$ cat src/rtl/mrmola_pkg.sv
// mrmola_pkg: shared widths and constants for the counter/blinker top
package mrmola_pkg;
    localparam int COUNT_W = 16;
    localparam int BLINK_BIT = 15;
    localparam logic [7:0] UIO_OE_ALL = 8'hFF;
endpackage

$ cat src/rtl/blinker.sv
// blinker: registers one counter bit; no reset, defined after the first edge
module blinker
    import mrmola_pkg::*;
(
    input  logic               clk,
    input  logic [COUNT_W-1:0] currentCount,
    output logic               blink_wire
);
    logic blink_d, blink_q;
    logic unused_count;

    always_comb blink_d = currentCount[BLINK_BIT];

    always_ff @(posedge clk) blink_q <= blink_d;

    assign blink_wire = blink_q;
    assign unused_count = &{1'b0, currentCount};
endmodule

$ cat src/rtl/counter.sv
// counter: free-running wrap-around up-counter, cleared asynchronously by rst_n
module counter
    import mrmola_pkg::*;
(
    input  logic               clk,
    input  logic               rst_n,
    output logic [COUNT_W-1:0] currentCount
);
    logic [COUNT_W-1:0] count_d, count_q;

    always_comb count_d = count_q + COUNT_W'(1);

    always_ff @(posedge clk or negedge rst_n) begin
        if (!rst_n) count_q <= '0;
        else        count_q <= count_d;
    end

    assign currentCount = count_q;
endmodule

$ cat src/rtl/tt_um_mrmola.sv
// tt_um_mrmola: Tiny Tapeout top exposing a 16-bit count and its registered blink bit
module tt_um_mrmola
    import mrmola_pkg::*;
(
    input  logic       clk,
    input  logic       rst_n,
    input  logic       ena,
    input  logic [7:0] ui_in,
    input  logic [7:0] uio_in,
    output logic [7:0] uo_out,
    output logic [7:0] uio_out,
    output logic [7:0] uio_oe
);
    logic [COUNT_W-1:0] current_count;
    logic               blink;
    logic               unused_in;

    counter u_counter (
        .clk          (clk),
        .rst_n        (rst_n),
        .currentCount (current_count)
    );

    blinker u_blinker (
        .clk          (clk),
        .currentCount (current_count),
        .blink_wire   (blink)
    );

    assign uo_out    = {current_count[15:9], blink};
    assign uio_out   = current_count[7:0];
    assign uio_oe    = UIO_OE_ALL;
    // count bit 8 has no pin
    assign unused_in = &{1'b0, ena, ui_in, uio_in, current_count[8]};
endmodule

$ cat config.mk
export PLATFORM = asap7
export DESIGN_NAME = tt_um_mrmola
export DESIGN_NICKNAME = d
export VERILOG_FILES = /design/src/rtl/mrmola_pkg.sv /design/src/rtl/blinker.sv /design/src/rtl/counter.sv /design/src/rtl/tt_um_mrmola.sv
export SDC_FILE = /design/constraint.sdc
export NUM_CORES = 1
export LEC_CHECK = 0
export ABC_AREA = 1
export BUFFER_PORTS_ARGS = -buffer_cell BUFx4_ASAP7_75t_R
export CAP_MARGIN = 5
export CORE_MARGIN = 1.5
export CORE_UTILIZATION = 47
export CORNER = BC
export CTS_CLUSTER_DIAMETER = 15
export CTS_CLUSTER_SIZE = 8
export DETAILED_ROUTE_END_ITERATION = 6
export PLACE_DENSITY = 0.77
export SLEW_MARGIN = 25
export SYNTH_ARGS = -nofsm -noshare
export SYNTH_HDL_FRONTEND = slang
export SYNTH_HIERARCHICAL = 1
export SYNTH_MINIMUM_KEEP_SIZE = 0
export SYNTH_SLANG_ARGS = --single-unit
$ cat constraint.sdc
# times in ps, capacitances in fF
create_clock -name clk -period 410 [get_ports clk]
set_input_delay 20.5 -clock clk [delete_from_list [all_inputs] [get_ports clk]]
set_output_delay 20.5 -clock clk [all_outputs]
set_load 5 [all_outputs]
==> results by group, run 1 <==
Outcome
  • Status: complete, no violations

Pwr
  • Switching Fraction: 32.17%
  • Pleak: 9.307 nW
  • Seq pwr share: between 50% and 60%
  • Clock Power Share: around two fifths
  • Combinational power share: 8.3%
  • Peak VDD IR: between 2 and 2.5 mV
  • Pint: 52.77 uW
  • Psw: between 20 and 30 uW
  • PwrDens: 4202 mW/mm^2

Layout
  • Inserted Diodes: 0
  • Area Growth Syn to Fin: 25.12%
  • Share of layout cells above drive strength 1: 33.10%
  • Area of the multi-input gates: around 6.6 um^2
  • Design Area, Final: 18.52 um^2
  • Fill count: approximately 180
  • Final net count: roughly 170
  • FF+latch area: 6.357 um^2

STA
  • Count of final setup violators: 0
  • TNS Setup: 0 ps
  • Max Fclk: 6303 MHz
  • Worst clock skew: 2.701 ps
  • Final min period: 158.6 ps
  • Slew @ Worst Pin: ~43 ps
  • Worst slew margin: 86.50%
  • RSZ-0062 raised after global routing: no
  • Fin crit share: around 39%
  • Endpoints failing hold: 0
  • Slew Limit Fails: 0

Clock tree
  • Clk Latency, worst-skew pair: 33 ps
  • Setup bufs post-CTS: 0
  • CTS HTree Levels: 1
  • Max clock buf depth: 2
  • CTS tree: done
  • Clock transition at path regs: 22 ps
  • TritonCTS Sinks: 17
  • Inserted Clock Buffers: 3
  • Root Driver: BUFx2

Worst setup path
  • Worst setup SP type: flip-flop
  • Data arrival time of the critical path: 179 ps
  • Critical setup path kind: flip-flop to flip-flop
  • Worst path required time: about 430 ps
  • Critical-path top delay cell: DFFASRHQNx1
  • Flop2flop setup slack: 251 ps
  • Max stage delay on crit path: a little under 60 ps
  • Crit path max fanout: 4
  • Setup crit end kind: flip-flop
  • Critical path, cell by cell: NOR2x2 -> NAND2x2 -> NOR2x1 -> AND2x2 -> NOR2x2
  • Most frequent cell on the critical path: NOR2x2

Yosys
  • Yosys top cell by area: DFFASRHQNx1
  • Cells after synthesis: 108
  • Ys async rst share: 94.12%
  • Synth area leaders: DFFASRHQNx1 (41%), NOR2x1 (11%), XOR2x2 (9.8%)
  • Dominant synthesized flop cell: DFFASRHQNx1
  • Post-Syn Area: around 15 um^2
  • Seq/Total Area, Yosys: a little over two fifths
  • Post-Syn Area per Cell: ~0.14 um^2
  • Synth Register Bits: 17
  • Post-synth top area share: 40.99%
  • Netlist cell types: 20
  • Yosys warns: 34

Route
  • Drt drc: 0
  • Vias after detailed routing: 881
  • DR iter-0 viols: 10
  • Final wirelength: 236 um
  • Vias/cell: 4.762
  • DR pass1 iterations: 2
  • Routed wire per std cell: 1.276 um
  • Antenna Nets Post-Route: 0

Placed design
  • IO buf count: 17
  • DP Area: 18.01 um^2
  • Routability congestion estimate: 0.4889
  • Post-detail-place hpwl: between 150 and 200 um

Flow run
  • Max Cap Viol: 0

Floorplan
  • Ports: 43
  • Die area: 74.15 um^2
  • Initial core utilization: 49.27%
  • Die height: between 8 and 9 um
  • Std cell rows: 20
  • Core outline area: 30.03 um^2
  • Die W: 8.611 um

Global route
  • GRT Util Overall: 4.222%
  • First-pass GRT wire length: between 400 and 500 um
  • Number of global-route vias before repair: 886
  • Total grt overflow: 0
  • Pin count of the biggest net entering global routing: 11

Worst hold path
  • HP Class: input pin to asynchronous set/reset pin
[logic make-up after synthesis]
logic type,synth area share [%]
flops,42.96
other cells,0.5911
buf+inv,11.82
compound gates,3.941
simple gates,29.75
xor+xnor,10.94
[path summary, 6_finish.rpt]
path / start / endpoint / cells after the start
worst max-delay path: u_counter/currentCount[0] / u_counter/currentCount[12] / 5
worst min-delay path: rst_n / u_counter/currentCount[13] / 3
worst max register to register: u_counter/currentCount[0] / u_counter/currentCount[12] / 5
worst min register to register: u_counter/currentCount[0] / u_counter/currentCount[0] / 0
max in group asynchronous: rst_n / u_counter/currentCount[6] / 4
min in group clk: u_counter/currentCount[0] / u_counter/currentCount[0] / 0
[flip-flops by register name, indices dropped and copies added (netlist names)]
| signal | count |
|---|---|
| u_blinker/blink_wire | 1 |
| u_counter/currentCount | 16 |
[synth_stat cells (2+ instances only)]
| master | n |
|---|---|
| NAND2x2 | 5 |
| AOI21x1 | 4 |
| INVx1 | 20 |
| TIEHIx1 | 2 |
| BUFx2 | 9 |
| AND2x2 | 2 |
| NOR2x1 | 19 |
| XOR2x2 | 9 |
| NOR2x2 | 5 |
| DFFASRHQNx1 | 16 |
| NAND2x1 | 8 |
[worst max-delay path: cells and delay by family, from the launching register on]
| family | cells | cell delay, ps |
|---|---|---|
| AND/OR/NAND/NOR | 5 | 87 |
| flip-flops | 1 | 58 |
[layout make-up]
class	instances	area share (%)
multi-input cells	57	35.67
flip-flops and latches	17	34.33
repair buffers	20	10.55
well taps	40	6.299
inverters	23	5.906
tie cells	24	5.669
clock buffers	4	1.575
[layer usage]
metal,track usage [%],vias up,wire (um)
M7,0,-,0
M1,-,346,-
M6,0,0,0
M2,8.145,466,87
M3,8.163,50,114
M5,2.198,0,14
M4,2.271,19,20
[power by group through the flow]
stage | combinational (mW) | sequential [mW] | clock (mW)
after global placement | 0.00569 | 0.0403 | 0
after detailed placement | 0.00570 | 0.0403 | 0
after floorplan | 0.00597 | 0.0403 | 0
after global routing | 0.00690 | 0.0389 | 0.0343
final | 0.00646 | 0.0390 | 0.0324
after CTS | 0.00634 | 0.0390 | 0.0326
[through the flow]
step                setup WS (ps)  utilization [%]  total power, mW  cells  hold slack (ps)
floorplan                   263.1                -          0.04623    130            3.597
global placement            256.9            59.95          0.04595    178            30.12
detailed placement          256.2            59.95          0.04596    178            30.06
CTS                         253.4            61.65          0.07791    185            7.129
global route                248.9            61.65          0.08014    185            7.076
finish                      251.4            61.65          0.07781    185            6.829
[layout by cell type (no fill, tap or decap), types with 2 or more instances in the layout]
cell type,synthesis,final
INVx1,20,20
AND2x2,2,2
NOR2x1,19,19
XOR2x2,9,9
NAND2x1,8,8
DFFASRHQNx1,16,16
AOI21x1,4,4
TIEHIx1,2,24
BUFx2,9,7
NOR2x2,5,5
BUFx4,0,17
NAND2x2,5,5
[timing repair]
action	4_1_cts	5_1_grt
resized for setup	0	0
hold buffers	3	0
hold endpoints to repair	16	0
(Power assumes the default switching activity.)
==> inputs of run 2 (changes only) <==
==> constraint.sdc (replaced) <==
# times in ps, capacitances in fF
create_clock -name clk -period 160 [get_ports clk]
set_input_delay 8 -clock clk [delete_from_list [all_inputs] [get_ports clk]]
set_output_delay 8 -clock clk [all_outputs]
set_load 5 [all_outputs]
==> results by group, run 2 (synthesized netlist as in run 1, its figures left out) <==
Layout
  • Final Non-Filler Cells: 188 (+1.6%)
  • Max reg flops: 16 (unchanged)
  • Final core utilization: 62.57% (+0.92 points)
  • Design Area, Final: 18.79 um^2 (+1.5%)
  • Most frequent cells in the layout: TIEHIx1 (24), INVx1 (20), NOR2x1 (19)
  • Share of layout cells above drive strength 1: 34.46% (+1.4 points)
  • Area Growth Syn to Fin: 26.99%
  • Final net count: 168 (+1.8%)
  • Inserted Diodes: 0 (unchanged)
  • Commonest non-fill, non-tap cell in the layout: TIEHIx1

STA
  • Slew Limit Fails: 0 (unchanged)
  • TNS Setup: 0 ps (unchanged)
  • Count of final setup violators: 0 (unchanged)
  • RSZ-0062 raised after global routing: no
  • Fin crit share: 97.01% (+58 points)
  • Hold slack final: 4.079 ps (-2.750 ps)
  • Max Fclk: 6443 MHz (+2.2%)
  • Slew @ Worst Pin: 54.17 ps (+10.99 ps)
  • Worst slew margin: 83.07% (-3.4 points)
  • Final min period: 155.2 ps (-3.430 ps)
  • Endpoints failing hold: 0 (unchanged)
  • Worst clock skew: 2.800 ps (+0.09949 ps)

Placed design
  • Dpl cells: 182 (+2.2%)
  • DP Area: 18.36 um^2 (+1.9%)
  • Post-detail-place hpwl: 199.5 um (-0.10%)
  • Routability congestion estimate: 0.4902 (+0.27%)
  • IO buf count: 17 (unchanged)

Floorplan
  • Std cell rows: 20 (unchanged)
  • Core outline area: 30.03 um^2 (unchanged)
  • Ports: 43 (unchanged)
  • Initial core utilization: 49.27% (unchanged)
  • Die height: 8.611 um (unchanged)
  • Die W: 8.611 um (unchanged)
  • Die area: 74.15 um^2 (unchanged)

Clock tree
  • Clock transition at path regs: 23 ps (about the same)
  • CTS tree: done
  • Max clock buf depth: 2 (unchanged)
  • CTS HTree Levels: 1 (unchanged)
  • TritonCTS Sinks: 17 (unchanged)
  • Inserted Clock Buffers: 3 (unchanged)
  • Clk Latency, worst-skew pair: 33 ps (about the same)
  • Root Driver: BUFx2

Worst hold path
  • HP Class: input pin to asynchronous set/reset pin

Route
  • DR iter-0 viols: 20 (+10)
  • Routed wire per std cell: 1.229 um (-3.7%)
  • Antenna Nets Post-Route: 0 (unchanged)
  • Drt drc: 0 (unchanged)
  • DR pass1 iterations: 3 (+1)
  • Vias/cell: 4.638 (-2.6%)
  • Final wirelength: 231 um (-2.1%)
  • Vias after detailed routing: 872 (-1.0%)

Pwr
  • PwrDens: 10610 mW/mm^2 (+150%)
  • Pleak: 9.785 nW (+5.1%)
  • Peak VDD IR: 4.523 mV (+130%)

Global route
  • Number of global-route vias before repair: 836 (-5.6%)
  • GRT Util Overall: 3.940% (-0.28 points)
  • Grt peak-use layer: M2
  • M3 GRT Util: 7.673% (-0.49 points)
  • M4 usage: 1.947% (-0.32 points)
  • Total grt overflow: 0 (unchanged)
  • First-pass GRT wire length: 375 um (-6.9%)
  • M2 usage: 7.896% (-0.25 points)
  • Pin count of the biggest net entering global routing: 17 (+6)

Flow run
  • Max Cap Viol: 0 (unchanged)

Outcome
  • Status: complete, no violations

Worst setup path
  • Crit path max fanout: 4 (unchanged)
  • Setup crit end kind: flip-flop
  • Data arrival time of the critical path: 175 ps (-4 ps)
  • Worst setup SP type: flip-flop
  • Worst path required time: 180 ps (-251 ps)
  • Critical setup path kind: flip-flop to flip-flop
## run 2: changes by cell type in the layout (fill, tap and decap cells not counted), sizes merged
| cell | change |
|---|---|
| BUF | +3 |
## run 2: area by class of cell
class                      instances  area (um^2)
clock buffer                       4       0.2916
multi-input combinational         57        6.605
tap                               40        1.166
fill                             173        11.24
sequential                        17        6.357
inverter                          23        1.094
tie                               24        1.050
timing repair buffer              23        2.231
## run 2: repair_timing
item | CTS | global route
hold buffers | 2 | 0
hold endpoints to repair | 16 | 0
setup endpoints to repair | 0 | 0
gates resized for setup | 0 | 0
setup buffers | 0 | 0
## run 2: final timing paths
path,end,start,slack (ps),cells after the start
max,u_counter/currentCount[12],u_counter/currentCount[1],5,5
min,u_counter/currentCount[14],rst_n,4,3
max reg2reg,u_counter/currentCount[12],u_counter/currentCount[1],5,5
min reg2reg,u_blinker/blink_wire,u_counter/currentCount[15],45,1
max in group asynchronous,u_counter/currentCount[10],rst_n,142,3
min in group clk,u_blinker/blink_wire,u_counter/currentCount[15],45,1
## run 2: per-layer routing
metal,wire [um],vias to the layer above
M1,-,351
M2,88,453
M3,111,50
M4,20,18
M5,10,0
M6,0,0
M7,0,-
## run 2: critical path, stage by stage (launching register included)
cell and delay (ps):
DFFASRHQNx1 55, NOR2x2 21, NAND2x2 19, NOR2x1 18
AND2x2 21, NOR2x2 7
## run 2: metrics by stage
| step | total power, mW | setup slack (ps) |
|---|---|---|
| final | 0.1995 | 4.787 |
| after global routing | 0.2060 | 0.2614 |
| after CTS | 0.2001 | 4.514 |
| after detailed placement | 0.1179 | 8.688 |
| after global placement | 0.1177 | 11.44 |
| after floorplan | 0.1185 | 13.07 |
## run 2: report_power, final
| part | total, mW | leakage (nW) | internal [mW] | switching (mW) |
|---|---|---|---|---|
| registers | 0.0998 | 1.86 | 0.0998 | 0 |
| clock network | 0.0837 | 0.174 | 0.0334 | 0.0503 |
| logic | 0.0160 | 7.75 | 0.00159 | 0.0144 |
